===== config.mk =====
export PLATFORM = asap7
export DESIGN_NAME = pipe_beat_packer
export DESIGN_NICKNAME = d
export VERILOG_FILES = /design/src/rtl/pipe_beat_packer.sv
export SDC_FILE = /design/constraint.sdc
export NUM_CORES = 1
export LEC_CHECK = 0
export ABC_CLOCK_PERIOD_IN_PS = 470
export BUFFER_PORTS_ARGS = -buffer_cell BUFx2_ASAP7_75t_R
export CAP_MARGIN = 30
export CORE_MARGIN = 1
export CORE_UTILIZATION = 45
export CORNER = WC
export CTS_CLUSTER_SIZE = 30
export DETAILED_ROUTE_END_ITERATION = 10
export PLACE_DENSITY = 0.77
export SYNTH_ARGS = -nofsm -noshare
export SYNTH_HDL_FRONTEND = slang
export SYNTH_SLANG_ARGS = --single-unit

===== constraint.sdc =====
# times in ps, capacitances in fF
create_clock -name Clk -period 470 [get_ports Clk]
set_clock_uncertainty 10 [all_clocks]
set_input_delay 23.5 -clock Clk [delete_from_list [all_inputs] [get_ports Clk]]
set_output_delay 23.5 -clock Clk [all_outputs]
set_load 10 [all_outputs]

===== src/rtl/pipe_beat_packer.sv =====
// Packs RATIO consecutive DW-bit stream beats into one wide word on a valid/ready
// output; DataInLast closes a packet early with a zero-filled, beat-counted word.
module pipe_beat_packer #(
  parameter int unsigned DW    = 2,
  parameter int unsigned RATIO = 4,
  parameter int unsigned CW    = $clog2(RATIO + 1)
) (
  input  logic                Clk,
  input  logic                Rst,
  input  logic                Clear,
  input  logic [DW-1:0]       DataIn,
  input  logic                DataInVld,
  input  logic                DataInLast,
  output logic                DataInRdy,
  output logic [DW*RATIO-1:0] DataOut,
  output logic [CW-1:0]       DataOutCnt,
  output logic                DataOutLast,
  output logic                DataOutVld,
  input  logic                DataOutRdy
);

  localparam int unsigned WW = DW * RATIO;
  localparam int unsigned NW = $clog2(RATIO);
  localparam logic [NW-1:0] LAST_SLOT = NW'(RATIO - 1);

  logic [WW-1:0] r_acc;
  logic [NW-1:0] r_cnt;
  logic [WW-1:0] r_data_out;
  logic [CW-1:0] r_data_out_cnt;
  logic          r_data_out_last;
  logic          r_data_out_vld;

  logic          w_last_slot;
  logic          w_in_rdy;
  logic          w_accept;
  logic          w_complete;
  logic          w_drain;
  logic [WW-1:0] w_merged;

  // A beat that only extends the partial word never needs the output register.
  assign w_last_slot = (r_cnt == LAST_SLOT);
  assign w_in_rdy    = !Clear && (!r_data_out_vld || DataOutRdy ||
                                  (!w_last_slot && !DataInLast));
  assign w_accept    = DataInVld && w_in_rdy;
  assign w_complete  = w_accept && (w_last_slot || DataInLast);
  assign w_drain     = r_data_out_vld && DataOutRdy;

  // Slices above r_cnt are always zero in r_acc, so the merge is also the zero-filled word.
  always_comb begin
    w_merged = r_acc;
    w_merged[int'(r_cnt)*DW +: DW] = DataIn;
  end

  always_ff @(posedge Clk or posedge Rst) begin
    if (Rst) begin
      r_acc           <= '0;
      r_cnt           <= '0;
      r_data_out      <= '0;
      r_data_out_cnt  <= '0;
      r_data_out_last <= 1'b0;
      r_data_out_vld  <= 1'b0;
    end else if (Clear) begin
      r_acc           <= '0;
      r_cnt           <= '0;
      r_data_out_last <= 1'b0;
      r_data_out_vld  <= 1'b0;
    end else begin
      if (w_complete) begin
        r_data_out      <= w_merged;
        r_data_out_cnt  <= CW'(r_cnt) + CW'(1);
        r_data_out_last <= DataInLast;
        r_data_out_vld  <= 1'b1;
        r_acc           <= '0;
        r_cnt           <= '0;
      end else begin
        if (w_accept) begin
          r_acc <= w_merged;
          r_cnt <= r_cnt + NW'(1);
        end
        if (w_drain) begin
          r_data_out_vld <= 1'b0;
        end
      end
    end
  end

  assign DataInRdy   = w_in_rdy;
  assign DataOut     = r_data_out;
  assign DataOutCnt  = r_data_out_cnt;
  assign DataOutLast = r_data_out_last;
  assign DataOutVld  = r_data_out_vld;

endmodule


==> results of run 1 <==
-- layout by cell type, fill, tap and decap left out, types with 2 or more instances in the layout --
cell,Yosys,final
AND2x2,6,6
AND3x1,4,4
AND4x1,2,2
AO21x1,11,11
AO22x1,2,2
AO32x1,8,8
AOI21x1,10,10
BUFx2,6,38
DFFASRHQNx1,23,23
INVx1,26,26
NOR2x1,6,6
OA211x2,2,2
OA21x2,7,7
OAI22x1,2,2
OR3x1,4,4
TIEHIx1,1,23
-- path summary, 6_finish.rpt --
| kind | startpoint | end | cells after the start |
|---|---|---|---|
| worst max register to register | r_cnt[0] | r_cnt[0] | 5 |
| worst min-delay path | DataInLast | DataOutLast | 3 |
| worst max-delay path | r_cnt[0] | DataInRdy | 4 |
| max in group asynchronous | Rst | r_acc[2] | 5 |
| min in group asynchronous | Rst | DataOut[0] | 4 |
| worst min register to register | DataOut[0] | DataOut[0] | 1 |
-- flip-flops by register name, indices dropped and copies added, names as in the netlist --
register,cells
DataOut,8
r_cnt,2
DataOutCnt,3
r_acc,8
DataOutLast,1
DataOutVld,1
-- logic make-up (layout without fill, tap and decap cells) --
family | count (synthesis) | in the layout | share of synthesized area [%]
AO/OA/AOI/OAI | 44 | 44 | 26.3
buffers and inverters | 38 | 65 | 12.3
AND/OR/NAND/NOR | 28 | 28 | 14.7
flip-flops | 23 | 23 | 46.4
other | 1 | 23 | 0.233
-- power groups by stage --
stage	registers, mW	logic (mW)	clock network (mW)
floorplan	0.0386	0.0289	0
global placement	0.0390	0.0338	0
detailed placement	0.0391	0.0339	0
CTS	0.0381	0.0349	0.0200
global route	0.0382	0.0362	0.0213
finish	0.0379	0.0349	0.0195
-- routing by layer --
metal	share of wire (%)	routed length (um)	global-route usage, %
M2	34	112	13.2
M3	51	167	12.5
M4	9.5	31	1.44
M5	4.9	16	2.52
M6	0	0	0
M7	0	0	0
-- timing repair --
item	CTS	global route
hold buffers	9	0
hold endpoints to repair	25	0
setup buffers	0	1
endpoints found under the setup margin	0	1
-- stage by stage --
step	hold slack, ps	setup WS (ps)
after CTS	1.43	14.4
final	3.97	14.6
after global placement	52.4	95.1
after floorplan	27.4	44.6
after global routing	0.617	0.0196
after detailed placement	54.2	85.6
-- Yosys cell counts, types with 3 or more instances --
cell type | instances | share of area, %
AND2x2 | 6 | 2.8
AND3x1 | 4 | 1.9
AO21x1 | 11 | 5.1
AO32x1 | 8 | 5.0
AOI21x1 | 10 | 6.2
BUFx2 | 6 | 2.3
BUFx3 | 3 | 1.4
DFFASRHQNx1 | 23 | 46
INVx1 | 26 | 6.1
NOR2x1 | 6 | 2.8
OA21x2 | 7 | 3.8
OR3x1 | 4 | 1.9
-- layout make-up --
class / instances / area [um^2]
Clock buffer: 4 / 0.292
Fill cell: 206 / 17.1
Inverter: 27 / 1.21
Multi-Input combinational cell: 72 / 7.71
Sequential cell: 23 / 8.72
Tap cell: 46 / 1.34
Tie cell: 23 / 1.01
Timing Repair Buffer: 34 / 2.48
-- critical path, cell delays in order (launching register included) --
cell and delay [ps]:
DFFASRHQNx1 142, NOR2x2 50, OR2x6 59, AOI21x1 29
BUFx2 67
==> flow_summary_export.csv, run 1 <==
group,metric,value,unit
setup_path,worstSetupStartpointType,"flip-flop",
power_and_ir_drop,comb_power_share,37.8,%
timing,finalCriticalPeriod,455,ps
synth,syn_area,18.8,um^2
layout,insertedDiodeCount,0,
layout,nets,192,
timing,report.final.slew_viol_count,0,
grt,grt_pass1_wl,540,um
clock_network,cts-root-buf,"BUFx2",
setup_path,crit_fanout,11,
timing,fmax,2200,MHz
timing,slew-limit-headroom,57.7,%
synth,yosysSeqAreaShare,46.4,%
drt,wire_per_inst,1.43,um
timing,fin_crit_sh,96.9,%
grt,overflow,0,
power_and_ir_drop,peakVddDrop,0.00142,V
synth,synthFlopType,"DFFASRHQNx1",
flow_run,cap_violations,0,
setup_path,required,437,ps
timing,worst_pin_slew,135,ps
synth,ys_ff_latch,23,
power_and_ir_drop,swShare,42.8,%
timing,setup_viol,0,
die,num_io_pins,22,
layout,fin_util,57.0,%
power_and_ir_drop,pwr-share-seq,41.1,%
synth,synthArstFlopShare,100,%
placement,placed_cells,215,
layout,drive_above_1_share,31.1,%
synth,yosysWarnings,1,
setup_path,cp-end-kind,"primary output",
setup_path,path_class,"reg2out",
power_and_ir_drop,total_power,0.0922,mW
power_and_ir_drop,p_int,0.0526,mW
layout,fin_cells,229,
placement,hpwl,262,um
die,dieHeight,8.46,um
layout,final_area,22.8,um^2
synth,synth_cell_types,28,
die,dieWidth,8.46,um
drt,antenna_left,0,
clock_network,cts_buffers,3,
clock_network,cts_tree,"done",
drt,dr.pass1.iters,3,
clock_network,clk_path_buf_depth,2,
worst_hold_path,hold_path_class,"in2reg",
power_and_ir_drop,cellPowerDensity,4050,nW/um^2
placement,io_buffers,21,
clock_network,cts_num_sinks,23,
die,start_util,47.1,%
clock_network,h-tree-depth,1,
drt,drc,0,
grt,grt_pass1_vias,1230,
die,core_area,39.9,um^2
clock_network,clk_pin_slew_worst_paths,58,ps
drt,vias_per_cell,5.76,
timing,rsz0062_at_grt,"no",
drt,dr.first_iter.drc_count,35,
placement,gp_congestion,0.523,
power_and_ir_drop,clkPwrFrac,21.1,%
layout,syn_to_final_growth,21.1,%
timing,hold_violations,0,
grt,grt_max_degree,14,
setup_path,timing.reg2reg.setup_slack,58,ps
drt,drt_wl_total,327,um
power_and_ir_drop,leakagePower,206,nW
die,rows,23,
drt,vias,1319,
status,outcome,"finished clean",
clock_network,ctsResizeCount,0,
setup_path,worst_ep_arrival_time,422,ps
synth,synth_cells,134,
synth,avgSynthCellArea,0.140,um^2
timing,fin_tns_setup,0,ps
power_and_ir_drop,p_switching,0.0394,mW
die,die_area,71.6,um^2
grt,grt.total_usage,6.07,%
clock_network,clock_latency,71,ps
placement,placed_cell_area,21.7,um^2
Note: power is estimated with default switching activity, not from simulation.
==> inputs of run 2 (changes only) <==
Settings changed: CORE_UTILIZATION 45 to 35, PLACE_DENSITY 0.77 to 0.65.
==> run 2 against run 1 <==
Effect of this change:
- register-to-register slack better by 21 ps
- wire length up 6.1%
- critical path type unchanged
- largest cell class unchanged
- maximum frequency up 3.7%
- critical endpoint unchanged
- count of clock-buffer cells in the layout unchanged
==> flow_summary_export.csv, run 2 (synthesis gave the netlist of run 1 again) <==
group,metric,value,unit
status,outcome,"finished clean",
power_and_ir_drop,p_int,0.0581,mW
setup_path,required,437,ps
placement,placed_cells,221,
timing,fmax,2280,MHz
drt,drc,0,
worst_hold_path,hold_depth,4,
grt,grt_pass1_vias,1277,
die,rows,26,
layout,final_cell_mix,"BUFx2, INVx1, DFFASRHQNx1, TIEHIx1, AO21x1",
grt,grt_max_degree,14,
die,dieHeight,9.33,um
drt,vias_per_cell,5.84,
power_and_ir_drop,pwr-share-seq,38.3,%
power_and_ir_drop,cellPowerDensity,4270,nW/um^2
grt,grt_pass1_wl,587,um
power_and_ir_drop,clkPwrFrac,26.1,%
timing,holdWs,8.05,ps
layout,nets,193,
timing,setup_viol,0,
layout,syn_to_final_growth,23.1,%
setup_path,endpoint,"DataInRdy",
setup_path,r2r_cells,5,
setup_path,worstReg2RegEnd,"r_cnt[0]",
timing,report.final.slew_viol_count,0,
grt,grt.total_usage,5.20,%
grt,overflow,0,
drt,wire_per_inst,1.47,um
layout,insertedDiodeCount,0,
setup_path,worstSetupStartpointType,"flip-flop",
setup_path,worst_ep_arrival_time,406,ps
die,dieWidth,9.33,um
clock_network,cts_num_sinks,23,
setup_path,crit_start,"r_cnt[0]",
layout,multi_input_area,7.71,um^2
setup_path,timing.rr.start,"r_cnt[0]",
timing,fin_tns_setup,0,ps
die,die_area,87.0,um^2
timing,hold_violations,0,
die,core_area,51.2,um^2
clock_network,cts_buffers,3,
setup_path,path_class,"reg2out",
layout,fin_cells,236,
clock_network,ctsResizeCount,0,
clock_network,cts_setup_buffers,0,
timing,fin_crit_sh,93.4,%
layout,final_area,23.1,um^2
clock_network,cts.hold.buffers_added,11,
drt,dr.first_iter.drc_count,33,
power_and_ir_drop,p_switching,0.0404,mW
clock_network,clock_latency,73,ps
placement,placed_cell_area,21.9,um^2
clock_network,cts-root-buf,"BUFx2",
clock_network,h-tree-depth,1,
setup_path,cp-end-kind,"primary output",
drt,drt_wl_total,347,um
die,num_io_pins,22,
clock_network,cts_tree,"done",
power_and_ir_drop,peakVddDrop,0.000951,V
layout,seq_area,8.72,um^2
setup_path,timing.reg2reg.setup_slack,79,ps
placement,gp_congestion,0.533,
drt,dr.pass1.iters,2,
power_and_ir_drop,swShare,41.0,%
timing,rsz0062_at_grt,"no",
flow_run,cap_violations,0,
placement,hpwl,268,um
timing,worst_pin_slew,132,ps
power_and_ir_drop,leakagePower,209,nW
drt,vias,1379,
layout,drive_above_1_share,31.5,%
timing,finalCriticalPeriod,439,ps
setup_path,crit_fanout,11,
worst_hold_path,hold_path_class,"in2reg",
clock_network,clk_path_buf_depth,2,
timing,slew-limit-headroom,58.8,%
placement,io_buffers,21,
clock_network,clk_pin_slew_worst_paths,63,ps
die,start_util,36.7,%
layout,final_common_cell,"BUFx2",
power_and_ir_drop,total_power,0.0987,mW
layout,fill_cells,279,
power_and_ir_drop,comb_power_share,35.7,%
drt,antenna_left,0,
-- run 2: routing by layer --
layer	track usage, %	vias up	routed length, um
M1	-	523	-
M2	11.4	748	122
M3	10.6	90	175
M4	1.08	18	33
M5	2.35	0	15
M6	0	0	0
M7	0	-	0
-- run 2: stage by stage --
stage | utilization, % | setup WS (ps)
2_1_floorplan | - | 44.6
4_1_cts | 45.2 | 30.8
3_3_place_gp | 42.8 | 114
5_1_grt | 45.2 | 16.4
3_5_place_dp | 42.8 | 109
6_report | 45.2 | 30.9
-- run 2: power groups by stage --
stage	clock (mW)	sequential, mW	combinational, mW
6_report	0.0257	0.0378	0.0352
5_1_grt	0.0275	0.0381	0.0368
4_1_cts	0.0265	0.0379	0.0354
3_5_place_dp	0	0.0389	0.0342
3_3_place_gp	0	0.0389	0.0340
2_1_floorplan	0	0.0386	0.0289
-- run 2: final cells by class --
cell class / count / share of cell area [%]
Clock buffer: 4 / 1.83
Sequential cell: 23 / 37.7
Multi-Input combinational cell: 72 / 33.3
Timing Repair Buffer: 35 / 11.0
Tie cell: 23 / 4.35
Inverter: 27 / 5.23
Tap cell: 52 / 6.55
-- run 2: how the worst min path moves through the flow --
| stage | startpoint | end |
|---|---|---|
| floorplan | DataIn[0] | r_acc[0] |
| global placement | Rst | DataOut[0] |
| detailed placement | Rst | DataOut[0] |
| CTS | DataIn[1] | r_acc[1] |
| global route | DataIn[1] | r_acc[5] |
| finish | DataIn[1] | r_acc[1] |
-- run 2: critical path, stage by stage (launching register included) --
cell         delay [ps]
DFFASRHQNx1         129
NOR2x2               45
OR2x6                58
AOI21x1              30
BUFx2                67
==> inputs of run 3 (changes only) <==
Settings changed: MAX_ROUTING_LAYER from default to M5.
==> run 3 against run 2 <==
Effect of this change:
- via count down 2.4%
- final cell count unchanged
- total power up 0.71%
- worst hold slack got worse by 5.0 ps
- sequential share of layout area stayed put
- sequential cell count unchanged
- first-iteration DRC count shrank 42%
- global-route usage rose by 1.6 points
- non-clock buffer count is the same
- sequential power about the same
- setup slack worse by 1.1 ps
- die area unchanged
- largest cell class unchanged
==> flow_summary_export.csv, run 3 (synthesis gave the netlist of run 1 again) <==
group,metric,value,unit
drt,dr.pass1.iters,3,
flow_run,cap_violations,0,
setup_path,timing.reg2reg.setup_slack,79,ps
setup_path,cp.depth,4,
setup_path,cpPeakStageDelay,132,ps
clock_network,clk_pin_slew_worst_paths,67,ps
layout,fill_cells,288,
grt,grt_pass1_vias,1303,
setup_path,required,437,ps
power_and_ir_drop,peakVddDrop,0.000949,V
setup_path,r2r_cells,5,
layout,nets,193,
setup_path,worstReg2RegEnd,"r_cnt[0]",
die,die_area,87.0,um^2
clock_network,cts_num_sinks,23,
drt,vias,1346,
die,dieHeight,9.33,um
placement,hpwl,269,um
clock_network,clk_path_buf_depth,2,
layout,fin_util,45.2,%
grt,grt_pass1_wl,597,um
clock_network,cts-root-buf,"BUFx2",
placement,gp_congestion,0.557,
timing,setup_viol,0,
die,dieWidth,9.33,um
setup_path,cpMaxStageDelayCell,"DFFASRHQNx1",
layout,final_area,23.1,um^2
die,num_io_pins,22,
status,outcome,"finished clean",
grt,grt.total_usage,6.83,%
worst_hold_path,hold_path_class,"in2reg",
worst_hold_path,min-delay-start,"DataIn[1]",
setup_path,crit_buf_inv,1,
drt,drc,0,
drt,antenna_left,0,
grt,grt_max_degree,14,
layout,seq_area,8.72,um^2
setup_path,critical_path.top_delay_family,"flip-flops",
setup_path,crit_chain,"NOR2x2 -> OR2x6 -> AOI21x1 -> BUFx2",
layout,multi_input_area,7.71,um^2
setup_path,worst_ep_arrival_time,407,ps
clock_network,clock_latency,75,ps
setup_path,timing.rr.start,"r_cnt[0]",
timing,rsz0062_at_grt,"no",
die,rows,26,
setup_path,path_class,"reg2out",
layout,syn_to_final_growth,23.1,%
setup_path,cp-end-kind,"primary output",
timing,report.final.slew_viol_count,0,
setup_path,crit_start,"r_cnt[0]",
layout,final_cell_mix,"BUFx2, INVx1, DFFASRHQNx1, TIEHIx1, AO21x1",
timing,fin_crit_sh,93.7,%
placement,placed_cell_area,21.9,um^2
drt,dr.first_iter.drc_count,19,
timing,slew-limit-headroom,58.1,%
die,core_area,51.2,um^2
clock_network,ctsResizeCount,0,
power_and_ir_drop,cellPowerDensity,4300,nW/um^2
placement,io_buffers,21,
timing,fin_tns_setup,0,ps
timing,finalCriticalPeriod,440,ps
setup_path,crit_fanout,11,
layout,insertedDiodeCount,0,
clock_network,h-tree-depth,1,
die,start_util,36.7,%
power_and_ir_drop,leakagePower,209,nW
clock_network,cts_tree,"done",
layout,drive_above_1_share,31.5,%
clock_network,cts_buffers,3,
timing,hold_violations,0,
grt,overflow,0,
setup_path,endpoint,"DataInRdy",
setup_path,worstSetupStartpointType,"flip-flop",
timing,worst_pin_slew,134,ps
drt,vias_per_cell,5.70,
drt,drt_wl_total,344,um
timing,fmax,2270,MHz
drt,wire_per_inst,1.46,um
layout,final_common_cell,"BUFx2",
-- run 3: cell counts in the layout (fill, tap and decap cells not counted) --
No cell type changed its count.
-- run 3: repair_timing --
item	in CTS	in global routing
hold buffers	11	0
setup buffers	0	0
endpoints found under the hold margin	25	0
-- run 3: worst register-to-register path: stages (launching register included) --
cell         delay (ps)
DFFASRHQNx1         132
NOR2x2               45
OR4x1                86
OA21x2               49
AOI221x1             21
BUFx2                32
-- run 3: power by group --
group | internal (mW) | switching [mW]
registers | 0.0355 | 0.00228
logic | 0.0104 | 0.0247
clock network | 0.0122 | 0.0142
-- run 3: worst min-delay path by stage --
stage | endpoint | slack (ps) | cells past startpoint
after floorplan | r_acc[0] | 27 | 2
after global placement | DataOut[0] | 52 | 2
final | r_acc[1] | 3 | 4
after global routing | r_acc[3] | 3 | 3
after detailed placement | DataOut[0] | 54 | 2
after CTS | r_acc[1] | 3 | 4
-- run 3: area by class of cell --
| cell class | instances | share of cell area [%] |
|---|---|---|
| Clock buffer | 4 | 1.83 |
| Inverter | 27 | 5.23 |
| Multi-Input combinational cell | 72 | 33.3 |
| Sequential cell | 23 | 37.7 |
| Tap cell | 52 | 6.55 |
| Tie cell | 23 | 4.35 |
| Timing Repair Buffer | 35 | 11.0 |
-- run 3: layer usage --
metal,global-route usage (%),routed length (um)
M2,11.1,130
M3,10.9,177
M4,1.08,20
M5,2.45,16
M6,-,0
M7,-,0
-- run 3: per-stage QoR --
stage / setup WS, ps / std cells / total power, mW / hold slack (ps)
final: 29.7 / 236 / 0.0994 / 3.05
after global routing: 15.4 / 236 / 0.103 / 3.18
after CTS: 30.7 / 236 / 0.0999 / 3.37
after detailed placement: 110 / 221 / 0.0732 / 53.7
after global placement: 114 / 221 / 0.0729 / 52.4
after floorplan: 44.6 / 156 / 0.0675 / 27.4
